<file path="config.mk">
export PLATFORM = asap7
export DESIGN_NAME = audio_dac_tx
export DESIGN_NICKNAME = d
export VERILOG_FILES = /design/src/rtl/audio_pkg.sv /design/src/rtl/sample_fifo.sv /design/src/rtl/audio_dac_tx.sv
export SDC_FILE = /design/constraint.sdc
export NUM_CORES = 1
export LEC_CHECK = 0
export BUFFER_PORTS_ARGS = -buffer_cell BUFx2_ASAP7_75t_R
export CORE_MARGIN = 1
export CORE_UTILIZATION = 65
export CORNER = BC
export CTS_CLUSTER_SIZE = 24
export DETAILED_ROUTE_END_ITERATION = 8
export PLACE_DENSITY = 0.87
export SYNTH_ARGS = -nofsm -noshare
export SYNTH_HDL_FRONTEND = slang
export SYNTH_SLANG_ARGS = --single-unit
</file>
<file path="constraint.sdc">
# times in ps, capacitances in fF
create_clock -name clk -period 600 [get_ports clk]
set_input_delay 0 -clock clk [delete_from_list [all_inputs] [get_ports clk]]
set_output_delay 0 -clock clk [all_outputs]
set_load 0.5 [all_outputs]
</file>
<file path="src/rtl/audio_pkg.sv">
// audio_pkg: shared constants, DAC transmit state type and the saturation
// helper used by the audio output path.
package audio_pkg;

    localparam int unsigned SLOT_W     = 32;
    localparam int unsigned FRAME_BITS = 64;

    typedef enum logic [1:0] {
        IDLE = 2'd0,
        RUN  = 2'd1,
        STOP = 2'd2
    } dac_state_t;

    // Clamp a signed 32-bit value into the signed range of a w-bit word.
    // The result is still 32 bits wide; callers keep the low w bits.
    function automatic logic [31:0] sat_to_width(input logic signed [31:0] x,
                                                 input int unsigned        w);
        logic signed [31:0] hi;
        logic signed [31:0] lo;
        hi = (32'sd1 <<< (w - 1)) - 32'sd1;
        lo = -(32'sd1 <<< (w - 1));
        if (x > hi) begin
            return hi;
        end else if (x < lo) begin
            return lo;
        end
        return x;
    endfunction

endpackage

</file>
<file path="src/rtl/sample_fifo.sv">
// sample_fifo: synchronous FIFO with registered full/empty flags.
// DEPTH must be a power of 2 (at least 2). A push on a full FIFO is
// accepted when a pop happens in the same cycle.
module sample_fifo #(
    parameter int unsigned WIDTH = 24,
    parameter int unsigned DEPTH = 4
) (
    input  logic             clk,
    input  logic             rst_n,
    input  logic             i_push,
    input  logic [WIDTH-1:0] i_din,
    input  logic             i_pop,
    output logic [WIDTH-1:0] o_dout,
    output logic             o_full,
    output logic             o_empty
);

    localparam int unsigned AW = (DEPTH > 1) ? $clog2(DEPTH) : 1;

    logic [WIDTH-1:0] r_mem [DEPTH];
    logic [AW-1:0]    r_wr_ptr;
    logic [AW-1:0]    r_rd_ptr;
    logic [AW:0]      r_count;
    logic             r_full;
    logic             r_empty;
    logic [AW:0]      w_count_nxt;
    logic             w_do_push;
    logic             w_do_pop;

    assign w_do_pop  = i_pop && !r_empty;
    assign w_do_push = i_push && (!r_full || w_do_pop);
    assign o_dout    = r_mem[r_rd_ptr];
    assign o_full    = r_full;
    assign o_empty   = r_empty;

    // Next occupancy from this cycle's push/pop pair.
    always_comb begin
        w_count_nxt = r_count;
        case ({w_do_push, w_do_pop})
            2'b10:   w_count_nxt = r_count + 1'b1;
            2'b01:   w_count_nxt = r_count - 1'b1;
            default: w_count_nxt = r_count;
        endcase
    end

    // Pointers, occupancy and flags; flags are registered from next occupancy.
    always_ff @(posedge clk or negedge rst_n) begin
        if (!rst_n) begin
            r_wr_ptr <= '0;
            r_rd_ptr <= '0;
            r_count  <= '0;
            r_full   <= 1'b0;
            r_empty  <= 1'b1;
        end else begin
            if (w_do_push) r_wr_ptr <= r_wr_ptr + 1'b1;
            if (w_do_pop)  r_rd_ptr <= r_rd_ptr + 1'b1;
            r_count <= w_count_nxt;
            r_full  <= (w_count_nxt == (AW+1)'(DEPTH));
            r_empty <= (w_count_nxt == '0);
        end
    end

    // Storage array; contents need no reset since the pointers gate access.
    always_ff @(posedge clk) begin
        if (w_do_push) r_mem[r_wr_ptr] <= i_din;
    end

endmodule

</file>
<file path="src/rtl/audio_dac_tx.sv">
// audio_dac_tx: buffers mono samples and serializes them as I2S frames
// (same word on left and right). Optional macro AUDIO_DAC_TX_SAT_EN selects
// saturating word reduction instead of plain truncation.
module audio_dac_tx
    import audio_pkg::*;
#(
    parameter int unsigned SAMPLE_W   = 24,
    parameter int unsigned BCLK_DIV   = 4,
    parameter int unsigned FIFO_DEPTH = 4
) (
    input  logic        clk,
    input  logic        rst_n,
    input  logic        enable,
    input  logic [31:0] sample_in,
    input  logic        sample_valid,
    output logic        sample_ready,
    output logic        bclk,
    output logic        lrck,
    output logic        sdata,
    output logic [15:0] underrun_cnt
);

    localparam int unsigned HALF = BCLK_DIV / 2;
    localparam int unsigned DW   = (HALF > 1) ? $clog2(HALF) : 1;

    dac_state_t            r_state;
    logic [DW-1:0]         r_div;
    logic                  r_bclk;
    logic                  r_lrck;
    logic                  r_sdata;
    logic [5:0]            r_k;
    logic [FRAME_BITS-1:0] r_frame;
    logic [15:0]           r_underrun;

    logic [SAMPLE_W-1:0]   w_word;
    logic [SAMPLE_W-1:0]   w_fifo_dout;
    logic [SLOT_W-1:0]     w_slot;
    logic                  w_push;
    logic                  w_pop;
    logic                  w_full;
    logic                  w_empty;
    logic                  w_div_end;
    logic                  w_fall;
    logic                  w_wrap;
    logic                  w_load;
    logic [5:0]            w_k_nxt;

`ifdef AUDIO_DAC_TX_SAT_EN
    logic [31:0] w_sat;
    logic        w_unused_sat;
    assign w_sat        = sat_to_width($signed(sample_in), SAMPLE_W);
    assign w_word       = w_sat[SAMPLE_W-1:0];
    assign w_unused_sat = ^w_sat[31:SAMPLE_W];
`else
    logic w_unused_hi;
    assign w_word      = sample_in[SAMPLE_W-1:0];
    assign w_unused_hi = ^sample_in[31:SAMPLE_W];
`endif

    assign w_push       = sample_valid && sample_ready;
    assign sample_ready = !w_full;

    sample_fifo #(
        .WIDTH (SAMPLE_W),
        .DEPTH (FIFO_DEPTH)
    ) u_fifo (
        .clk     (clk),
        .rst_n   (rst_n),
        .i_push  (w_push),
        .i_din   (w_word),
        .i_pop   (w_pop),
        .o_dout  (w_fifo_dout),
        .o_full  (w_full),
        .o_empty (w_empty)
    );

    assign w_slot    = {w_fifo_dout, {(SLOT_W-SAMPLE_W){1'b0}}};
    assign w_div_end = (r_div == DW'(HALF - 1));
    assign w_fall    = (r_state == RUN) && w_div_end && r_bclk;
    assign w_k_nxt   = r_k + 6'd1;
    assign w_wrap    = w_fall && (w_k_nxt == 6'd0);
    // The IDLE->RUN transition acts as the k=0 edge of the first frame.
    assign w_load    = ((r_state == IDLE) && enable) || (w_wrap && enable);
    assign w_pop     = w_load && !w_empty;

    assign bclk         = r_bclk;
    assign lrck         = r_lrck;
    assign sdata        = r_sdata;
    assign underrun_cnt = r_underrun;

    // Control FSM, BCLK divider and per-falling-edge serializer.
    always_ff @(posedge clk or negedge rst_n) begin
        if (!rst_n) begin
            r_state <= IDLE;
            r_div   <= '0;
            r_bclk  <= 1'b0;
            r_lrck  <= 1'b0;
            r_sdata <= 1'b0;
            r_k     <= '0;
        end else begin
            case (r_state)
                IDLE: begin
                    r_div  <= '0;
                    r_bclk <= 1'b0;
                    r_lrck <= 1'b0;
                    r_sdata <= 1'b0;
                    if (enable) begin
                        r_state <= RUN;
                        r_k     <= '0;
                        r_sdata <= r_frame[0];
                    end
                end
                RUN: begin
                    if (w_div_end) begin
                        r_div <= '0;
                        if (r_bclk) begin
                            r_bclk <= 1'b0;
                            r_k    <= w_k_nxt;
                            if (w_wrap) begin
                                r_lrck  <= 1'b0;
                                r_sdata <= r_frame[0];
                                if (!enable) r_state <= STOP;
                            end else begin
                                // New k = r_k+1, so F[64-k] is F[63-r_k] = F[~r_k].
                                r_lrck  <= w_k_nxt[5];
                                r_sdata <= r_frame[~r_k];
                            end
                        end else begin
                            r_bclk <= 1'b1;
                        end
                    end else begin
                        r_div <= r_div + 1'b1;
                    end
                end
                STOP: begin
                    r_bclk  <= 1'b0;
                    r_lrck  <= 1'b0;
                    r_sdata <= 1'b0;
                    if (w_div_end) begin
                        r_div   <= '0;
                        r_state <= IDLE;
                    end else begin
                        r_div <= r_div + 1'b1;
                    end
                end
                default: r_state <= IDLE;
            endcase
        end
    end

    // Frame word load at k=0 and saturating underrun count.
    always_ff @(posedge clk or negedge rst_n) begin
        if (!rst_n) begin
            r_frame    <= '0;
            r_underrun <= '0;
        end else if (w_load) begin
            if (w_pop) begin
                r_frame <= {w_slot, w_slot};
            end else begin
                r_frame <= '0;
                if (r_underrun != 16'hFFFF) r_underrun <= r_underrun + 16'd1;
            end
        end
    end

endmodule

</file>
==> results.cfg, run 1 <==
[status]
status = finished, violations left
failed_checks = negative hold slack

[cells_and_area]
fill_cells = 706
seqCellArea_um2 = 51.1
fin_area_um2 = 129
final_util_pct = 79.3
fin_nets = 1056
drive_above_1_share_pct = 33.2
area_delta_synth_final_pct = 20.3
multi_input_area_um2 = 47.5
final_cells = 1127
diodes = 0

[floorplanning]
io_pins = 56
die-height_um = 14.8
start_util_pct = 65.9
die_w_um = 14.8
num_rows = 47
core_area_um2 = 162
dieArea_um2 = 220

[worst_setup_path]
end_kind = register
crit_buf_inv = 0
required_ps = 647
cp.arrival_ps = 373
max_stage_delay_ps = 82
slowest_stage = DFFASRHQNx1
critPathMaxFanout = 30
crit_top_cell = XNOR2x2
crit_family = simple AND/OR/NAND/NOR gates
cp-start-kind = register
crit_type = reg2reg
worstPathCellList = OR5x1 -> NOR2x1 -> AO21x1 -> NAND2x1 -> XNOR2x2 -> XNOR2x2

[flow_run]
cap_viol_max_count = 0

[clock_network]
ctsResizeCount = 0
clkLatencyLatePin_ps = 64
cts_tree = done
htree_levels = 4
clock-sinks = 157
numCtsBuffers = 17
path_clk_slew_ps = 14
clockRootBuffer = BUFx4
cts.path.max_buffers = 2

[place]
finalWeightedCongestion = 0.550
post_dp_cell_area_um2 = 112
placedCellCount = 956
portBuffers = 47
dp_hpwl_mm = 1.20

[global_routing]
grt_usage_pct = 11.4
grt_max_degree = 67
grt.overflow.total = 0
grt_pass1_vias = 7324
grt_pass1_wl_mm = 3.34

[min_path]
hold_class = in2reg

[route]
m2Wirelength_um = 678
m3_length_mm = 1.11
wl_m4_um = 208
drt_wl_total_mm = 2.04
antenna_left = 0
drt_iter0_drc = 204
drt_first_pass_iters = 4
drt_drc_violations_left = 0
viasPerCell = 6.87
routedWlPerCell_um = 1.81
num_vias = 7739

[power]
peakVddDrop_mv = 4.37
p_leak_nw = 76.4
pwr_density_cell_mw_per_mm2 = 12400

[synthesis]
yosysWarnings = 1
ys_types = 29
ys_ff_latch = 157
synth_area_per_cell_um2 = 0.133
yosysSeqAreaShare_pct = 47.8
syn_inst = 802
synth_area_um2 = 107

[sta]
relSlewSlack_pct = 33.4
setup-tns-final_ps = 0
whs_ps = -0.117
period_share_pct = 54.4
max_freq_ghz = 3.07
hold_viol_final = 1
rsz0062_at_grt = no
drv_slew = 0
clock-skew-final_ps = 5.23
setup_viol = 0
final.min_clock_period_ps = 326
tightest_slew_ps = 213
## cell usage in the layout (no fill, tap or decap), types with 3 or more instances in the layout
cell type and instances:
BUFx2 187, DFFHQNx1 96, INVx5 4, OA21x2 6, OR5x1 3, AOI21x1 3
OR2x2 5, NOR2x1 106, AND3x1 11, XOR2x2 3, AND2x2 18, OR3x1 14
OAI21x1 4, AO32x1 4, BUFx10 17, XNOR2x2 14, XNOR2x1 4, AO21x1 136
DFFASRHQNx1 61, OA211x2 75, BUFx12 3, AND4x1 7, INVx1 105, NAND2x1 59
TIEHIx1 61, OR4x1 13
## report_power, final
part	leakage, nW	total (mW)	switching [mW]	internal, mW
Clock	5.56	0.415	0.163	0.252
Sequential	21.5	0.712	0.122	0.590
Combinational	49.3	0.473	0.206	0.267
Total	76.4	1.60	0.491	1.11
## sequential cells by signal, summed over array words and instances (netlist names), 2 cells and up
signal / flops
r_frame: 24
r_state: 2
r_k: 6
u_fifo.r_mem: 96
u_fifo.r_wr_ptr: 2
u_fifo.r_rd_ptr: 2
u_fifo.r_count: 3
underrun_cnt: 16
## repair_timing
| action | in CTS | in global routing |
|---|---|---|
| setup buffers | 0 | 0 |
| hold buffers | 136 | 2 |
| endpoints found under the hold margin | 164 | 5 |
## logic make-up (layout without fill, tap and decap cells)
| kind of cell | after synthesis | in the layout | share of synthesized area [%] |
|---|---|---|---|
| flops | 157 | 157 | 47.8 |
| buf+inv | 155 | 326 | 7.85 |
| other cells | 1 | 61 | 0.0409 |
| compound gates | 230 | 230 | 21.3 |
| simple gates | 238 | 238 | 19.8 |
| xor+xnor | 21 | 21 | 3.20 |
## cell type report
type | instances | share of cell area (%)
clock inverters | 7 | 0.725
inverters | 105 | 3.57
well taps | 94 | 2.13
multi-input cells | 489 | 36.9
clock buffers | 25 | 4.04
flip-flops and latches | 157 | 39.7
repair buffers | 189 | 10.9
tie cells | 61 | 2.07
## synthesized netlist by cell type (all sizes together)
cell / n / share of area (%)
AND2: 18 / 1.5
AND3: 11 / 0.90
AND4: 7 / 0.67
AND5: 1 / 0.11
AO21: 136 / 11
AO22: 1 / 0.12
AO32: 4 / 0.44
AOI21: 3 / 0.33
AOI22: 1 / 0.14
BUF: 50 / 3.6
DFFASRHQN: 61 / 22
DFFHQN: 96 / 26
INV: 105 / 4.3
NAND2: 59 / 4.8
NOR2: 106 / 8.7
OA21: 6 / 0.57
OA211: 75 / 8.2
OAI21: 4 / 0.44
OR2: 5 / 0.41
OR3: 15 / 1.2
OR4: 13 / 1.2
OR5: 3 / 0.33
TIEHI: 1 / 0.041
XNOR2: 18 / 2.8
XOR2: 3 / 0.45
## per-layer routing
| metal | part of all wire, % | vias to the layer above | GRT usage (%) |
|---|---|---|---|
| M3 | 54 | 489 | 25.8 |
| M1 | - | 3022 | - |
| M5 | 2.2 | 0 | 2.49 |
| M6 | 0 | 0 | 0 |
| M4 | 10 | 54 | 2.80 |
| M7 | 0 | - | 0 |
| M2 | 33 | 4174 | 23.9 |
## tightest hold or removal path, cell delays in order
cell    delay [ps]
BUFx2           10
BUFx2           12
BUFx2           12
BUFx2           12
BUFx2           15
AO21x1          15
## metrics by stage
stage | power [mW] | hold WS [ps] | setup WS (ps)
floorplan | 1.08 | -25.8 | 366
detailed placement | 1.13 | 19.2 | 274
CTS | 1.59 | 0.230 | 271
finish | 1.60 | -0.117 | 274
global placement | 1.11 | 18.8 | 276
global route | 1.64 | 0.129 | 259
## final timing paths
kind | startpoint | end | slack [ps] | cells after the start
setup / recovery | r_k[0] | u_fifo.r_count[0] | 274 | 6
hold / removal | sample_in[11] | u_fifo.r_mem[3][11] | -0.1 | 6
setup reg to reg | r_k[0] | u_fifo.r_count[0] | 274 | 6
hold reg to reg | underrun_cnt[15] | underrun_cnt[15] | 40 | 1
max in group asynchronous | rst_n | r_frame[40] | 495 | 8
min in group asynchronous | rst_n | u_fifo.o_empty | 12 | 8
Power figures use the tool's default switching activity.
==> inputs of run 2 (changes only) <==
Settings changed: ABC_AREA set to 1, CORE_UTILIZATION 65 to 61, PLACE_DENSITY 0.87 to 0.82.
Clock period 600 ps to 336 ps, I/O delays scaled along.
==> run 2 against run 1 <==
  * The flow now finishes without violations
  * Utilization shrank 4.5 points
  * Combinational power grew to 3.5 times the previous value
  * Setup slack lost 230 ps
  * Sequential share of layout area shrank 0.78 points
  * Maximum frequency grew 11%
  * Synthesized cell count shrank 3.2%
  * Clock power grew 74%
  * Via count shrank 2.0%
  * Non-clock buffer count grew 10
  * Largest cell class unchanged
==> results.cfg, run 2 <==
[status]
status = finished, final reports clean

[global_routing]
grt.overflow.total = 0
grt_usage_pct = 11.1
use_m4_pct = 2.59
use_m2_pct = 24.0
grt_max_degree = 51
grt_pass1_wl_mm = 3.43
busiest_layer = M3
use_m3_pct = 24.8
grt_pass1_vias = 7525

[cells_and_area]
largest_reg_flops = 96
area_delta_synth_final_pct = 20.7
diodes = 0
final_common_cell = BUFx2
fin_nets = 1042
fill_cells = 822
seqCellArea_um2 = 51.1
multi_input_area_um2 = 51.1
drive_above_1_share_pct = 38.7
final_cell_mix = BUFx2, NAND2x1, AO21x1, OA21x2, DFFHQNx1
regMostFlops = u_fifo.r_mem

[sta]
hold_viol_final = 0
setup_viol = 0
final.min_clock_period_ps = 295
drv_slew = 0
period_share_pct = 87.7
setup-tns-final_ps = 0
max_freq_ghz = 3.39
tightest_slew_ps = 165
rsz0062_at_grt = no
clock-skew-final_ps = 5.75
layout_setup_ws_ps = 41.3
relSlewSlack_pct = 48.4

[route]
wl_m4_um = 191
viasPerCell = 6.79
drt_wl_total_mm = 2.02
routedWlPerCell_um = 1.81
antenna_left = 0
drt_drc_violations_left = 0
drt_iter0_drc = 165
m2Wirelength_um = 694
num_vias = 7585
m3_length_mm = 1.09
drt_first_pass_iters = 4

[clock_network]
clkLatencyLatePin_ps = 63
numCtsBuffers = 17
ctsResizeCount = 0
clockRootBuffer = BUFx4
postCtsSetupBuffers = 0
clock-sinks = 157
cts.path.max_buffers = 2
cts_tree = done
htree_levels = 4
path_clk_slew_ps = 12
ctsHoldBuffers = 137

[floorplanning]
die-height_um = 15.4
num_rows = 49
io_pins = 56
dieArea_um2 = 236
start_util_pct = 61.9
die_w_um = 15.4
core_area_um2 = 176

[power]
peakVddDrop_mv = 9.30
p_leak_nw = 72.9
pwr_density_cell_mw_per_mm2 = 29100

[place]
portBuffers = 47
dp_hpwl_mm = 1.24
finalWeightedCongestion = 0.557
dp_slack_ps = 46.7

[worst_setup_path]
ff2ff_setup_slack_ps = 41
cp-start-kind = register
critPathMaxFanout = 17
r2r_start = r_state[1]
end_kind = register
r2r_cells = 12
required_ps = 382
cp.arrival_ps = 340
crit_type = reg2reg
reg2reg_to = u_fifo.o_full

[synthesis]
synth_area_um2 = 109
ys_ff_latch = 157
ys_types = 42
synth_area_per_cell_um2 = 0.140
async_flop_share_pct = 38.9
synthFlopType = DFFHQNx1
synth_top_cell_area_share_pct = 25.7
synth.area.top_cells = DFFHQNx1, DFFASRHQNx1, NAND2x1
synthTopCellsByCount = NAND2x1, AO21x1, OA21x2, DFFHQNx1, DFFASRHQNx1
synth_top_area_cell = DFFHQNx1
yosysSeqAreaShare_pct = 47.0
syn_inst = 776
yosysMostFrequentCell = NAND2x1
yosysWarnings = 1

[min_path]
worst_hold_path.num_cells = 6
holdPathEnd = u_fifo.r_mem[1][7]
worstHoldStart = sample_in[7]
hold_class = in2reg

[flow_run]
cap_viol_max_count = 0
[run 2: cell type report]
cell class | count | share of cell area [%]
clock buffer | 28 | 4.20
clock inverter | 4 | 0.189
inverter | 62 | 2.22
multi-input combinational | 508 | 38.9
sequential | 157 | 38.9
tap | 98 | 2.18
tie | 61 | 2.03
timing repair buffer | 199 | 11.4
[run 2: power by group]
part / internal (mW) / switching [mW] / total [mW] / leakage [nW]
combinational: 0.886 / 0.759 / 1.65 / 46.8
sequential: 1.21 / 0.236 / 1.45 / 20.7
clock: 0.456 / 0.266 / 0.723 / 5.34
[run 2: metrics by stage]
step	utilization [%]	cell area (um^2)	instances	power [mW]	hold WS, ps
6_report	74.7	131	1117	3.82	3.45
5_1_grt	74.7	131	1117	3.93	2.32
4_1_cts	74.7	131	1117	3.81	0.0789
3_5_place_dp	65.8	116	948	3.00	20.6
3_3_place_gp	65.8	116	948	2.97	20.5
2_1_floorplan	-	111	836	2.86	-25.8
[run 2: logic make-up after synthesis]
| family | synth area share [%] |
|---|---|
| AO/OA/AOI/OAI | 26.2 |
| AND/OR/NAND/NOR | 18.8 |
| flip-flops | 47.0 |
| buffers and inverters | 6.04 |
| XOR/XNOR | 1.92 |
| other | 0.0402 |
[run 2: how the worst max path moves through the flow]
stage / slack [ps] / endpoint / depth (start not counted) / from
floorplan: 98 / underrun_cnt[8] / 11 / underrun_cnt[1]
global placement: 58 / u_fifo.o_full / 12 / r_state[1]
detailed placement: 47 / u_fifo.o_full / 12 / r_state[1]
CTS: 42 / u_fifo.o_full / 12 / r_state[1]
global route: 30 / u_fifo.o_full / 12 / r_state[1]
finish: 41 / u_fifo.o_full / 12 / r_state[1]
[run 2: per-layer routing]
metal / share of wire [%] / vias to the layer above
M3: 54 / 411
M7: 0 / -
M4: 9.5 / 48
M5: 2.1 / 0
M1: - / 2986
M6: 0 / 0
M2: 34 / 4140
[run 2: critical path, stage by stage (launching register included)]
cell	delay [ps]
DFFASRHQNx1	58
INVx4	12
NOR2x2	13
NAND2x2	22
INVx5	10
NAND3x2	28
AOI21x1	38
NAND2x1	27
AND2x4	18
NAND2x1	10
NAND2x2	12
OAI21x1	15
NOR2x1	9
